**config.mk**
```make
export PLATFORM = asap7
export DESIGN_NAME = fu_issue_scheduler
export DESIGN_NICKNAME = d
export VERILOG_FILES = /design/src/rtl/fu_issue_scheduler.sv
export SDC_FILE = /design/constraint.sdc
export NUM_CORES = 1
export LEC_CHECK = 0
export BUFFER_PORTS_ARGS = -buffer_cell BUFx4_ASAP7_75t_R
export CORE_MARGIN = 1
export CORE_UTILIZATION = 54
export CORNER = TC
export CTS_BUF_LIST = BUFx2_ASAP7_75t_R BUFx4_ASAP7_75t_R BUFx8_ASAP7_75t_R
export DETAILED_ROUTE_END_ITERATION = 7
export GPL_ROUTABILITY_DRIVEN = 0
export HOLD_SLACK_MARGIN = 8.0
export PLACE_DENSITY = 0.86
export REMOVE_ABC_BUFFERS = 1
export SYNTH_ARGS = -nofsm -noshare
export SYNTH_HDL_FRONTEND = slang
export SYNTH_SLANG_ARGS = --single-unit
```
**constraint.sdc**
```tcl
# times in ps, capacitances in fF
create_clock -name clk -period 800 [get_ports clk]
set_input_delay 120 -clock clk [delete_from_list [all_inputs] [get_ports clk]]
set_output_delay 120 -clock clk [all_outputs]
set_load 0.5 [all_outputs]
```
**src/rtl/fu_issue_scheduler.sv**
```systemverilog
// Round-robin issue scheduler sharing one multi-cycle, non-pipelined functional unit
// among NUM_RS reservation stations, with a held CDB result request.
`ifndef ROB_TAG_LEN
`define ROB_TAG_LEN 6
`endif

module fu_issue_scheduler #(
    parameter int NUM_RS     = 4,
    parameter int FU_LATENCY = 3,
    parameter int TAG_W      = `ROB_TAG_LEN
) (
    input  logic                      clk,
    input  logic                      reset,
    input  logic [NUM_RS-1:0]         rs_req,
    input  logic [NUM_RS*TAG_W-1:0]   rs_rd_tag,
    input  logic                      flush,
    input  logic                      cdb_ack,
    output logic [NUM_RS-1:0]         rs_exec_stall,
    output logic                      issue_valid,
    output logic [$clog2(NUM_RS)-1:0] issue_sel,
    output logic                      fu_busy,
    output logic                      cdb_req,
    output logic [TAG_W-1:0]          cdb_tag
);

    localparam int SEL_W = $clog2(NUM_RS);
    localparam int CNT_W = (FU_LATENCY > 1) ? $clog2(FU_LATENCY) : 1;

    typedef enum logic [1:0] {
        ST_IDLE = 2'd0,
        ST_EXEC = 2'd1,
        ST_DONE = 2'd2
    } state_t;

    state_t             state_r, state_nxt_s;
    logic [CNT_W-1:0]   cnt_r, cnt_nxt_s;
    logic [SEL_W-1:0]   rr_ptr_r;
    logic [TAG_W-1:0]   tag_q_r;

    logic               can_issue_s;
    logic               found_s;
    logic               grant_s;
    logic [SEL_W-1:0]   grant_idx_s;
    logic [SEL_W:0]     scan_idx_s;
    logic [SEL_W-1:0]   next_ptr_s;
    logic [NUM_RS-1:0]  stall_s;

    // A DONE unit frees up in the very cycle its result is accepted, giving zero-bubble reuse.
    assign can_issue_s = !flush && ((state_r == ST_IDLE) || ((state_r == ST_DONE) && cdb_ack));

    // Round-robin scan: first requester at or after rr_ptr, wrapping modulo NUM_RS.
    always_comb begin
        found_s     = 1'b0;
        grant_idx_s = '0;
        scan_idx_s  = '0;
        for (int k = 0; k < NUM_RS; k++) begin
            scan_idx_s = {1'b0, rr_ptr_r} + (SEL_W+1)'(k);
            if (scan_idx_s >= (SEL_W+1)'(NUM_RS)) begin
                scan_idx_s = scan_idx_s - (SEL_W+1)'(NUM_RS);
            end else begin
                scan_idx_s = scan_idx_s;
            end
            if (!found_s && rs_req[scan_idx_s[SEL_W-1:0]]) begin
                found_s     = 1'b1;
                grant_idx_s = scan_idx_s[SEL_W-1:0];
            end else begin
                found_s     = found_s;
                grant_idx_s = grant_idx_s;
            end
        end
    end

    assign grant_s = can_issue_s && found_s;

    // Pointer advance past the granted station.
    always_comb begin
        if (grant_idx_s == SEL_W'(NUM_RS - 1)) begin
            next_ptr_s = '0;
        end else begin
            next_ptr_s = grant_idx_s + SEL_W'(1);
        end
    end

    // Only the granted station may release its entry.
    always_comb begin
        stall_s = {NUM_RS{1'b1}};
        if (grant_s) begin
            stall_s[grant_idx_s] = 1'b0;
        end else begin
            stall_s = {NUM_RS{1'b1}};
        end
    end

    // FSM next-state: flush dominates, then a grant, then normal progression.
    always_comb begin
        state_nxt_s = state_r;
        cnt_nxt_s   = cnt_r;
        if (flush) begin
            state_nxt_s = ST_IDLE;
            cnt_nxt_s   = '0;
        end else if (grant_s) begin
            if (FU_LATENCY == 1) begin
                state_nxt_s = ST_DONE;
                cnt_nxt_s   = '0;
            end else begin
                state_nxt_s = ST_EXEC;
                cnt_nxt_s   = CNT_W'(FU_LATENCY - 1);
            end
        end else begin
            case (state_r)
                ST_IDLE: begin
                    state_nxt_s = ST_IDLE;
                end
                ST_EXEC: begin
                    cnt_nxt_s = cnt_r - CNT_W'(1);
                    if (cnt_r == CNT_W'(1)) begin
                        state_nxt_s = ST_DONE;
                    end else begin
                        state_nxt_s = ST_EXEC;
                    end
                end
                ST_DONE: begin
                    if (cdb_ack) begin
                        state_nxt_s = ST_IDLE;
                    end else begin
                        state_nxt_s = ST_DONE;
                    end
                end
                default: begin
                    state_nxt_s = ST_IDLE;
                    cnt_nxt_s   = '0;
                end
            endcase
        end
    end

    // FSM state and occupancy counter registers.
    always_ff @(posedge clk or negedge reset) begin
        if (!reset) begin
            state_r <= ST_IDLE;
            cnt_r   <= '0;
        end else begin
            state_r <= state_nxt_s;
            cnt_r   <= cnt_nxt_s;
        end
    end

    // Captured destination tag and round-robin pointer; both change only on a grant.
    always_ff @(posedge clk or negedge reset) begin
        if (!reset) begin
            tag_q_r  <= '0;
            rr_ptr_r <= '0;
        end else if (grant_s) begin
            tag_q_r  <= rs_rd_tag[grant_idx_s*TAG_W +: TAG_W];
            rr_ptr_r <= next_ptr_s;
        end else begin
            tag_q_r  <= tag_q_r;
            rr_ptr_r <= rr_ptr_r;
        end
    end

    assign rs_exec_stall = stall_s;
    assign issue_valid   = grant_s;
    assign issue_sel     = grant_s ? grant_idx_s : '0;
    assign fu_busy       = (state_r != ST_IDLE);
    assign cdb_req       = (state_r == ST_DONE);
    assign cdb_tag       = tag_q_r;

endmodule
```
; ---- After elaboration in Yosys (flattened, before gate mapping)
; Index checks and enable logic that the tools add are counted.
; Widths: inputs -> output; s select.
[classes]
addsub = 9
mul = 1
magnitude_cmp = 10
eq_ne = 5
shifts = 1
muxes = 33
n_bitwise = 1
n_reduce_logical = 15
[op_table]
columns = operator, n
row1 = $mux 2, 16
row2 = $shiftx 24x6->6, 1
row3 = $lt 2x3->1 const B, 5
row4 = $sub 2x1->2 const B, 5
row5 = $ge 3x3->1 const B, 3
row6 = $mux 1, 9
row7 = $bmux 1 s2, 4
row8 = $pmux 2 s2, 2
row9 = $logic_and 1x1->1, 7
row10 = $add 2x2->3 const B, 2
row11 = $eq 2x1->1 const B, 2
row12 = $eq 2x2->1 const B, 2
row13 = $logic_not 1->1, 4
row14 = $mul 2x2->4 const B, 1
row15 = $mux 4, 1
row16 = $not 4->4, 1
row17 = $add 2x1->3 const B, 1
row18 = $ge 2x3->1 const B, 1
row19 = $ne 3x1->1 const B, 1
row20 = $add 2x1->2 const B, 1
row21 = $demux 1 s2, 1
row22 = $ge 2x1->1 const B, 1
row23 = $logic_not 2->1, 1
row24 = $reduce_bool 2->1, 1
row25 = 2 further kinds, 2
[word_totals]
ff_bits = 12
in_bits = 32
wordCells = 79

; ---- Longest topological paths before layout
; Gate-level depths: netlist (run 1).
[depth]
ltp_word = 20
depth_mapped = 7

; ---- Worst setup path before layout (run 1)
; No wires, ideal clock.
[synth_path]
path_type = in2out
start = in rs_req[0]
end = out rs_exec_stall[3]
t_arrival_ps = 257.5
required_time_ps = 680.0
setup_slack_ps = 422.5
stages = 6
n_path_buf = 1
path_cell_list = AND2x2 AO21x1 AOI221x1 BUFx3 AND2x2 NAND2x1
[synth_via]
elab_chain_cells = 18
[synth_rtl]
columns = element, line_no
row1 = start: declaration, 14  ; input logic [NUM_RS-1:0] rs_req,
row2 = $bmux 1 s2, 63  ; if (!found_s && rs_req[scan_idx_s[SEL_W-1:0]]) begin
row3 = $mux 1 (implied by the code), 63
row4 = $mux 1, 63
row5 = $logic_not 1->1, 63
row6 = $logic_and 1x1->1, 63
row7 = $mux 1, 63
row8 = $logic_not 1->1, 63
row9 = $logic_and 1x1->1, 63
row10 = [2 not listed], n/a
row11 = $logic_and 1x1->1, 63
row12 = $mux 2, 63
row13 = $lt 2x3->1 (implied by the code) / $ge 2x1->1 (equally long branches), 88  ; stall_s[grant_idx_s] = 1'b0;
row14 = $logic_and 1x1->1 (implied by the code), 88
row15 = $mux 1 (implied by the code), 88
row16 = $demux 1 s2, 88
row17 = $not 4->4 (no line), n/a
row18 = $mux 4 (*), 87  ; if (grant_s) begin
row19 = end: declaration, 18  ; output logic [NUM_RS-1:0] rs_exec_stall,
; Mark *: on every way between the ends. The rest lies on a longest branch, timed or not. The select of a mux whose other input is x is not followed.

; ---- Worst setup path in the final report (run 1)
; Same ends and word-level chain as after synthesis.

==> results of run 1 <==
[worst max-delay path by stage]
stage / from / endpoint / slack (ps) / depth (start not counted)
final: rs_req[0] / rs_exec_stall[3] / 336 / 7
after global routing: rs_req[0] / rs_exec_stall[3] / 324 / 7
after CTS: rs_req[0] / rs_exec_stall[3] / 337 / 7
after detailed placement: rs_req[0] / rs_exec_stall[3] / 340 / 7
after global placement: rs_req[2] / rs_exec_stall[2] / 340 / 8
after floorplan: rs_req[0] / rs_exec_stall[3] / 410 / 5
[flip-flops by register name, summed over array words and instances (netlist names)]
register	flops
state_r	2
cnt_r	2
rr_ptr_r	2
cdb_tag	6
[Yosys cell counts, drive strengths merged]
library cell | instances | area (um2)
AND2 | 24 | 2.27
INV | 16 | 0.729
DFFASRHQN | 12 | 4.55
AO21 | 9 | 0.787
OA21 | 9 | 0.919
AO221 | 7 | 1.05
NAND2 | 6 | 0.525
BUF | 4 | 0.394
OR3 | 4 | 0.350
NOR2 | 3 | 0.262
AOI21 | 2 | 0.233
OA22 | 2 | 0.292
OR2 | 2 | 0.175
AND3 | 1 | 0.0875
AND4 | 1 | 0.102
AOI221 | 1 | 0.204
NAND3 | 1 | 0.160
OA211 | 1 | 0.117
OAI21 | 1 | 0.117
OR4 | 1 | 0.102
TIEHI | 1 | 0.0437
XNOR2 | 1 | 0.160
[report_power, final]
group	leakage, nW	internal, mW	total, mW	switching [mW]
Clock	0.443	0.00800	0.0139	0.00595
Combinational	13.8	0.0338	0.0573	0.0235
Sequential	2.03	0.0256	0.0308	0.00519
[metal layers]
metal / track usage / vias to the layer above / part of all wire
M2: 0.150 / 588 / 0.31
M6: 0 / 0 / 0
M3: 0.154 / 91 / 0.47
M7: 0 / - / 0
M1: - / 468 / -
M4: 0.0531 / 23 / 0.16
M5: 0.0379 / 0 / 0.068
[metrics by stage]
stage	instance area (um2)	utilization
3_5_place_dp	19.5	0.806
4_1_cts	19.9	0.822
6_report	19.9	0.822
5_1_grt	19.9	0.822
2_1_floorplan	13.7	-
3_3_place_gp	19.5	0.806
[cell type report]
class | instances | area [um2]
clock buffers | 4 | 0.394
fillers | 128 | 4.29
inverters | 16 | 0.729
multi-input cells | 76 | 7.92
flip-flops and latches | 12 | 4.55
well taps | 36 | 1.05
tie cells | 12 | 0.525
repair buffers | 46 | 4.69
[cell families (layout without fill, tap and decap cells)]
kind of cell / count (synthesis) / count (layout)
compound gates: 32 / 32
xor+xnor: 1 / 1
buf+inv: 20 / 66
flops: 12 / 12
other cells: 1 / 12
simple gates: 43 / 43
==> summary.json, run 1 <==
{
  "chipWidth": {"value": 7.02, "unit": "um"},
  "synthesized_area_fraction_occupied_by_ao_oa_aoi_and_oai_cells": {"value": 0.273},
  "tritoncts": {"value": "built"},
  "r2r_cells": {"value": 6},
  "worstSetupPathType": {"value": "in2out"},
  "detailroute.via_count": {"value": 1170},
  "final.setup.worst_slack": {"value": 336, "unit": "ps"},
  "synth.cell_area": {"value": 13.6, "unit": "um2"},
  "min_delay_path_depth": {"value": 1},
  "rr_startpoint": {"value": "rr_ptr_r[1]$_DFFE_PN0P_"},
  "combinational_family_with_the_most_area_after_synthesis": {"value": "simple AND/OR/NAND/NOR gates"},
  "layout_worst_path_cycle_share": {"value": 0.581},
  "worst_clock_skew": {"value": 3.68, "unit": "ps"},
  "cts_hold_buf": {"value": 0},
  "placement_rows": {"value": 18},
  "area.growth.synth_to_final": {"value": 45.7, "unit": "%"},
  "dp_hpwl": {"value": 259, "unit": "um"},
  "critical_path.top_delay_family": {"value": "compound AO/OA/AOI/OAI gates"},
  "critPathLaunchType": {"value": "primary input"},
  "hold_ws": {"value": 74.6, "unit": "ps"},
  "slew-limit-headroom": {"value": 0.570},
  "worstHoldEndpoint": {"value": "rr_ptr_r[0]$_DFFE_PN0P_"},
  "global_route.usage.total": {"value": 0.0798},
  "reg_to_reg_critical_path_endpoint": {"value": "cdb_tag[3]$_DFFE_PN0P_"},
  "cp_max_stage_delay": {"value": 68, "unit": "ps"},
  "gr-total-overflow": {"value": 0},
  "clk_path_buf_depth": {"value": 2},
  "cp_slowest_cell": {"value": "AOI221x1"},
  "die_area": {"value": 49.3, "unit": "um2"},
  "drtPass1Iterations": {"value": 3},
  "synth_seq_cells": {"value": 12},
  "synth_simple_gate_area_share": {"value": 0.296},
  "reg2reg_setup_slack": {"value": 498, "unit": "ps"},
  "cellPowerDensity": {"value": 5140, "unit": "nW/um2"},
  "yosys.area_share.adder": {"value": 0},
  "finalSetupViolations": {"value": 0},
  "cp.required": {"value": 680, "unit": "ps"},
  "cts_root_buffer": {"value": "BUFx2"},
  "final_common_cell": {"value": "BUFx4"},
  "yosys_cell_types": {"value": 27},
  "cell_count_after_placement": {"value": 198},
  "grt_max_degree": {"value": 16},
  "grt_first_pass_wirelength": {"value": 510, "unit": "um"},
  "ant_nets": {"value": 0},
  "preCtsSetupSlack": {"value": 340, "unit": "ps"},
  "floorplan.core_area": {"value": 24.1, "unit": "um2"},
  "net_count_of_the_finished_layout": {"value": 199},
  "wirelength_m2": {"value": 94, "unit": "um"},
  "synth-xor-area-share": {"value": 0.0118},
  "hold_class": {"value": "reg2reg"},
  "synth.yosys.seq_area_share": {"value": 0.334},
  "timing.fmax": {"value": 2150, "unit": "MHz"},
  "m4_wirelength": {"value": 48, "unit": "um"},
  "worst-path-buf-inv": {"value": 2},
  "totalWireLength": {"value": 307, "unit": "um"},
  "final_max_slew_violation_count": {"value": 0},
  "antenna-diode-count": {"value": 0},
  "post_route_cells_drive_above_1_share": {"value": 0.554},
  "max_cap_violations": {"value": 0},
  "buffer_ports.inserted": {"value": 46},
  "number_of_placed_i_o_pins": {"value": 47},
  "detail_route.vias_per_cell": {"value": 5.79},
  "die_height": {"value": 7.02, "unit": "um"},
  "worst_hold_startpoint": {"value": "rr_ptr_r[0]$_DFFE_PN0P_"},
  "finalWorstPathRequiredPeriod": {"value": 464, "unit": "ps"},
  "post-cts-setup-buffers": {"value": 0},
  "ctsHtreeMaxLevel": {"value": 1},
  "cts.sink_count": {"value": 12},
  "cp-end-kind": {"value": "primary output"},
  "p_leak": {"value": 16.3, "unit": "nW"},
  "run_status": {"value": "completed"},
  "rsz_0062_raised_after_global_routing": {"value": "no"},
  "timing.critical_path.cells": {"value": "BUFx4, AND2x2, AO21x1, AOI221x1, AND2x2, NAND2x1, BUFx4"},
  "fin_tns_setup": {"value": 0, "unit": "ps"},
  "dr.first_iter.drc_count": {"value": 23},
  "vdd_drop_max": {"value": 2570, "unit": "uV"},
  "yosys_warnings": {"value": 1},
  "route.detailed.drc": {"value": 0},
  "worst_margin_slew": {"value": 138, "unit": "ps"},
  "finalNonFillerCells": {"value": 202},
  "synthesized_area_per_cell": {"value": 0.125, "unit": "um2"},
  "crit_arrival": {"value": 344, "unit": "ps"},
  "timing.final.hold_violations": {"value": 0},
  "critical_path.max_fanout": {"value": 14},
  "path_clk_slew": {"value": 22, "unit": "ps"},
  "start_util": {"value": 0.565},
  "cts_resized": {"value": 0},
  "route.detailed.wl_per_inst": {"value": 1.52, "unit": "um"},
  "totalPowerFinal": {"value": 0.102, "unit": "mW"},
  "synth_cells": {"value": 109},
  "m3_wirelength": {"value": 143, "unit": "um"},
  "layout_common_cells": {"value": "BUFx4 (46), AND2x2 (21), INVx1 (15)"},
  "first_global_vias": {"value": 1202},
  "clk-insertion-delay-late": {"value": 41, "unit": "ps"},
  "numCtsBuffers": {"value": 3}
}
Power figures use the tool's default switching activity.
==> inputs of run 2 (changes only) <==
--- a/config.mk
+++ b/config.mk
@@ -7,13 +7,13 @@
 export LEC_CHECK = 0
 export BUFFER_PORTS_ARGS = -buffer_cell BUFx4_ASAP7_75t_R
 export CORE_MARGIN = 1
-export CORE_UTILIZATION = 54
+export CORE_UTILIZATION = 45
 export CORNER = TC
 export CTS_BUF_LIST = BUFx2_ASAP7_75t_R BUFx4_ASAP7_75t_R BUFx8_ASAP7_75t_R
 export DETAILED_ROUTE_END_ITERATION = 7
 export GPL_ROUTABILITY_DRIVEN = 0
 export HOLD_SLACK_MARGIN = 8.0
-export PLACE_DENSITY = 0.86
+export PLACE_DENSITY = 0.76
 export REMOVE_ABC_BUFFERS = 1
 export SYNTH_ARGS = -nofsm -noshare
 export SYNTH_HDL_FRONTEND = slang
==> constraint.sdc (replaced) <==
# times in ps, capacitances in fF
create_clock -name clk -period 374 [get_ports clk]
set_input_delay 56.1 -clock clk [delete_from_list [all_inputs] [get_ports clk]]
set_output_delay 56.1 -clock clk [all_outputs]
set_load 0.5 [all_outputs]
==> summary.json, run 2 (synthesis results as in run 1) <==
{
  "run_status": {"value": "completed"},
  "numCtsBuffers": {"value": 3},
  "placement_rows": {"value": 20},
  "largest_reg_flops": {"value": 6},
  "clk_path_buf_depth": {"value": 2},
  "route.detailed.drc": {"value": 0},
  "finalSetupViolations": {"value": 0},
  "detail_route.vias_per_cell": {"value": 5.80},
  "floorplan.core_area": {"value": 29.5, "unit": "um2"},
  "route.detailed.wl_per_inst": {"value": 1.51, "unit": "um"},
  "cp.required": {"value": 318, "unit": "ps"},
  "fin_tns_setup": {"value": 0, "unit": "ps"},
  "number_of_placed_i_o_pins": {"value": 47},
  "net_count_of_the_finished_layout": {"value": 200},
  "cts_resized": {"value": 0},
  "worst_clock_skew": {"value": 2.48, "unit": "ps"},
  "buffer_ports.inserted": {"value": 46},
  "die_area": {"value": 56.3, "unit": "um2"},
  "grt_first_pass_wirelength": {"value": 526, "unit": "um"},
  "critical_path.max_fanout": {"value": 13},
  "layout_worst_path_cycle_share": {"value": 0.953},
  "clk-insertion-delay-late": {"value": 41, "unit": "ps"},
  "layout_common_cells": {"value": "BUFx4 (46), AND2x2 (21), INVx1 (15)"},
  "cp_max_stage_delay": {"value": 76, "unit": "ps"},
  "antenna-diode-count": {"value": 0},
  "die_height": {"value": 7.50, "unit": "um"},
  "timing.fmax": {"value": 2810, "unit": "MHz"},
  "path_clk_slew": {"value": 24, "unit": "ps"},
  "cts.sink_count": {"value": 12},
  "final_max_slew_violation_count": {"value": 0},
  "grt_max_degree": {"value": 16},
  "r2r_cells": {"value": 7},
  "dr.first_iter.drc_count": {"value": 27},
  "critical_path_cell_count": {"value": 7},
  "critical_path.most_common_cell": {"value": "OR2x2"},
  "global_route.usage.total": {"value": 0.0717},
  "post-cts-setup-buffers": {"value": 0},
  "worst_margin_slew": {"value": 88.1, "unit": "ps"},
  "max_cap_violations": {"value": 0},
  "p_leak": {"value": 16.4, "unit": "nW"},
  "detailroute.via_count": {"value": 1201},
  "totalWireLength": {"value": 313, "unit": "um"},
  "final_common_cell": {"value": "BUFx4"},
  "cp_slowest_cell": {"value": "DFFASRHQNx1"},
  "cp-end-kind": {"value": "primary output"},
  "worst-path-buf-inv": {"value": 2},
  "ctsHtreeMaxLevel": {"value": 1},
  "dp_hpwl": {"value": 264, "unit": "um"},
  "crit_arrival": {"value": 300, "unit": "ps"},
  "rsz_0062_raised_after_global_routing": {"value": "no"},
  "start_util": {"value": 0.463},
  "gr-total-overflow": {"value": 0},
  "totalPowerFinal": {"value": 0.220, "unit": "mW"},
  "hold_class": {"value": "in2async"},
  "cts_hold_buf": {"value": 0},
  "ant_nets": {"value": 0},
  "tritoncts": {"value": "built"},
  "chipWidth": {"value": 7.50, "unit": "um"},
  "critical_path.top_delay_family": {"value": "simple AND/OR/NAND/NOR gates"},
  "timing.critical_path.cells": {"value": "OR2x2, NAND3x1, OR2x2, INVx3, AND2x4, NAND2x1, BUFx4"},
  "vdd_drop_max": {"value": 5800, "unit": "uV"},
  "worstSetupPathType": {"value": "reg2out"},
  "finalWorstPathRequiredPeriod": {"value": 356, "unit": "ps"},
  "drtPass1Iterations": {"value": 3},
  "slew-limit-headroom": {"value": 0.725},
  "area.growth.synth_to_final": {"value": 47.2, "unit": "%"},
  "timing.final.hold_violations": {"value": 0},
  "cts_root_buffer": {"value": "BUFx2"},
  "critPathLaunchType": {"value": "flop"},
  "cellPowerDensity": {"value": 11000, "unit": "nW/um2"},
  "first_global_vias": {"value": 1231},
  "post_route_cells_drive_above_1_share": {"value": 0.557}
}
[run 2: changes by cell type in the layout (fill, tap and decap cells not counted), sizes merged]
cell	change
BUF	+1
[run 2: area by class of cell]
type,count,area [um2]
Inverter,16,0.729
Sequential cell,12,4.55
Tap cell,40,1.17
Multi-Input combinational cell,76,7.92
Timing Repair Buffer,47,4.78
Clock buffer,4,0.394
Fill cell,167,9.39
Tie cell,12,0.525
[run 2: path summary, 6_finish.rpt]
check / from / end / slack, ps
setup / recovery: state_r[1]$_DFF_PN0_ / rs_exec_stall[2] / 18
hold / removal: reset / cdb_tag[3]$_DFFE_PN0P_ / 12
setup reg to reg: rr_ptr_r[1]$_DFFE_PN0P_ / cdb_tag[3]$_DFFE_PN0P_ / 73
hold reg to reg: rr_ptr_r[0]$_DFFE_PN0P_ / rr_ptr_r[0]$_DFFE_PN0P_ / 74
max in group asynchronous: reset / state_r[1]$_DFF_PN0_ / 347
min in group clk: rs_rd_tag[0] / cdb_tag[0]$_DFFE_PN0P_ / 62
[run 2: stage by stage]
step / std cells / util / hold slack (ps) / setup WS, ps / cell area (um2)
detailed placement: 203 / 0.668 / 61.5 / 45.7 / 19.7
CTS: 207 / 0.681 / 12.1 / 16.8 / 20.1
global placement: 203 / 0.668 / 61.4 / 48.2 / 19.7
finish: 207 / 0.681 / 11.5 / 17.7 / 20.1
global route: 207 / 0.681 / 9.94 / 6.14 / 20.1
floorplan: 116 / - / 34.9 / 89.1 / 13.7
[run 2: where the power goes]
group	internal, mW	leakage, nW	total (mW)	switching (mW)
sequential	0.0548	2.03	0.0659	0.0110
clock	0.0171	0.443	0.0303	0.0132
combinational	0.0735	13.9	0.124	0.0506
[run 2: worst register-to-register path: cells and delay by family, from the launching register on]
kind | cells | stage delay [ps]
DFF | 1 | 76
buffers and inverters | 1 | 41
and+or+nand+nor | 2 | 56
AOI/OAI and AO/OA | 4 | 111
[run 2: layer usage]
metal  GRT usage  routed length [um]
M7             0                   0
M6             0                   0
M5        0.0356                  24
M4        0.0319                  26
M3         0.149                 153
M2         0.135                 109
==> inputs of run 3 (changes only) <==
--- a/config.mk
+++ b/config.mk
@@ -12,6 +12,7 @@
 export CTS_BUF_LIST = BUFx2_ASAP7_75t_R BUFx4_ASAP7_75t_R BUFx8_ASAP7_75t_R
 export DETAILED_ROUTE_END_ITERATION = 7
 export GPL_ROUTABILITY_DRIVEN = 0
+export GPL_TIMING_DRIVEN = 0
 export HOLD_SLACK_MARGIN = 8.0
 export PLACE_DENSITY = 0.76
 export REMOVE_ABC_BUFFERS = 1
==> summary.json, run 3 (synthesis results as in run 1) <==
{
  "cp_max_stage_delay": {"value": 76, "unit": "ps"},
  "preCtsSetupSlack": {"value": 33.6, "unit": "ps"},
  "gr-total-overflow": {"value": 0},
  "timing.final.hold_violations": {"value": 0},
  "final_common_cell": {"value": "BUFx4"},
  "largest_reg_flops": {"value": 6},
  "layout_worst_path_cycle_share": {"value": 0.958},
  "critical_path.top_delay_family": {"value": "simple AND/OR/NAND/NOR gates"},
  "antenna-diode-count": {"value": 0},
  "timing.critical_path.cells": {"value": "OR2x2, NAND3x1, OR2x2, INVx3, AND2x4, NAND2x1, BUFx4"},
  "cp_slowest_cell": {"value": "DFFASRHQNx1"},
  "worst_clock_skew": {"value": 2.74, "unit": "ps"},
  "worstSetupPathType": {"value": "reg2out"},
  "dr.first_iter.drc_count": {"value": 23},
  "area.growth.synth_to_final": {"value": 47.2, "unit": "%"},
  "timing.fmax": {"value": 2790, "unit": "MHz"},
  "floorplan.core_area": {"value": 29.5, "unit": "um2"},
  "numCtsBuffers": {"value": 3},
  "cellPowerDensity": {"value": 10900, "unit": "nW/um2"},
  "post_route_cells_drive_above_1_share": {"value": 0.557},
  "cell_count_after_placement": {"value": 202},
  "dp_hpwl": {"value": 250, "unit": "um"},
  "multi_input_comb_area": {"value": 7.92, "unit": "um2"},
  "worst_margin_slew": {"value": 63.4, "unit": "ps"},
  "cp-end-kind": {"value": "primary output"},
  "grt_max_degree": {"value": 16},
  "vdd_drop_max": {"value": 5720, "unit": "uV"},
  "layout_common_cells": {"value": "BUFx4 (46), AND2x2 (21), INVx1 (15)"},
  "p_leak": {"value": 16.4, "unit": "nW"},
  "m4_wirelength": {"value": 30, "unit": "um"},
  "cp.required": {"value": 318, "unit": "ps"},
  "finalNonFillerCells": {"value": 207},
  "cts_root_buffer": {"value": "BUFx2"},
  "slew-limit-headroom": {"value": 0.802},
  "ant_nets": {"value": 0},
  "critical_path.most_common_cell": {"value": "OR2x2"},
  "net_count_of_the_finished_layout": {"value": 200},
  "totalWireLength": {"value": 301, "unit": "um"},
  "hold_class": {"value": "in2async"},
  "buffer_ports.inserted": {"value": 46},
  "ctsHtreeMaxLevel": {"value": 1},
  "drtPass1Iterations": {"value": 2},
  "die_area": {"value": 56.3, "unit": "um2"},
  "detailroute.via_count": {"value": 1192},
  "final.setup.worst_slack": {"value": 15.7, "unit": "ps"},
  "detail_route.vias_per_cell": {"value": 5.76},
  "critical_path.max_fanout": {"value": 13},
  "wirelength_m2": {"value": 102, "unit": "um"},
  "clk_path_buf_depth": {"value": 2},
  "cts_resized": {"value": 0},
  "finalWorstPathRequiredPeriod": {"value": 358, "unit": "ps"},
  "fin_tns_setup": {"value": 0, "unit": "ps"},
  "regArea": {"value": 4.55, "unit": "um2"},
  "clk-insertion-delay-late": {"value": 42, "unit": "ps"},
  "cts_hold_buf": {"value": 0},
  "crit_arrival": {"value": 302, "unit": "ps"},
  "first_global_vias": {"value": 1211},
  "max_cap_violations": {"value": 0},
  "start_util": {"value": 0.463},
  "path_clk_slew": {"value": 24, "unit": "ps"},
  "rsz_0062_raised_after_global_routing": {"value": "no"},
  "number_of_placed_i_o_pins": {"value": 47},
  "die_height": {"value": 7.50, "unit": "um"},
  "final_util": {"value": 0.681},
  "worst-path-buf-inv": {"value": 2},
  "critPathLaunchType": {"value": "flop"},
  "totalPowerFinal": {"value": 0.220, "unit": "mW"},
  "global_route.usage.total": {"value": 0.0709},
  "placement_rows": {"value": 20},
  "chipWidth": {"value": 7.50, "unit": "um"},
  "top_signal_layer_used": {"value": "M5"},
  "route.detailed.wl_per_inst": {"value": 1.45, "unit": "um"},
  "finalSetupViolations": {"value": 0},
  "fillCellCount": {"value": 168},
  "final_max_slew_violation_count": {"value": 0},
  "tritoncts": {"value": "built"},
  "m3_wirelength": {"value": 140, "unit": "um"},
  "route.detailed.drc": {"value": 0},
  "run_status": {"value": "completed"},
  "grt_first_pass_wirelength": {"value": 523, "unit": "um"},
  "cts.sink_count": {"value": 12},
  "post-cts-setup-buffers": {"value": 1}
}
run 3: cell counts in the layout (fill, tap and decap cells not counted):
Identical to the previous run, type by type.
run 3: per-layer routing:
| metal | global-route usage | vias up |
|---|---|---|
| M5 | 0.0415 | 0 |
| M2 | 0.140 | 612 |
| M6 | 0 | 0 |
| M4 | 0.0355 | 33 |
| M1 | - | 470 |
| M3 | 0.133 | 77 |
| M7 | 0 | - |
run 3: area by class of cell:
cell class	count	area share
clock buffer	4	0.0196
inverter	16	0.0363
multi-input combinational	76	0.395
sequential	12	0.227
tap	40	0.0581
tie	12	0.0262
timing repair buffer	47	0.238
run 3: worst paths after layout:
path,slack [ps],endpoint,start,cells past startpoint
setup / recovery,16,rs_exec_stall[2],state_r[1]$_DFF_PN0_,7
hold / removal,11,cdb_tag[3]$_DFFE_PN0P_,reset,1
setup reg to reg,90,cdb_tag[3]$_DFFE_PN0P_,rr_ptr_r[1]$_DFFE_PN0P_,6
hold reg to reg,74,rr_ptr_r[0]$_DFFE_PN0P_,rr_ptr_r[0]$_DFFE_PN0P_,1
max in group asynchronous,348,cdb_tag[4]$_DFFE_PN0P_,reset,1
min in group clk,61,state_r[1]$_DFF_PN0_,cdb_ack,4
run 3: metrics by stage:
| step | instance area [um2] | hold WS [ps] |
|---|---|---|
| finish | 20.1 | 10.9 |
| global route | 20.1 | 8.83 |
| CTS | 20.1 | 11.0 |
| detailed placement | 19.6 | 61.5 |
| global placement | 19.6 | 61.0 |
| floorplan | 13.7 | 34.9 |
run 3: worst reg2reg max path: stages, from the launching register on:
cell	delay, ps
DFFASRHQNx1	76
AND2x2	31
OA21x2	25
AO221x2	57
AND2x4	35
OA21x2	22
AO221x2	34
run 3: power by group:
group          internal (mW)  leakage [nW]  total, mW  switching [mW]
Combinational         0.0734          13.9      0.123          0.0497
Sequential            0.0548          2.03     0.0660          0.0111
Clock                 0.0171         0.443     0.0306          0.0135
Total                  0.145          16.4      0.220          0.0743
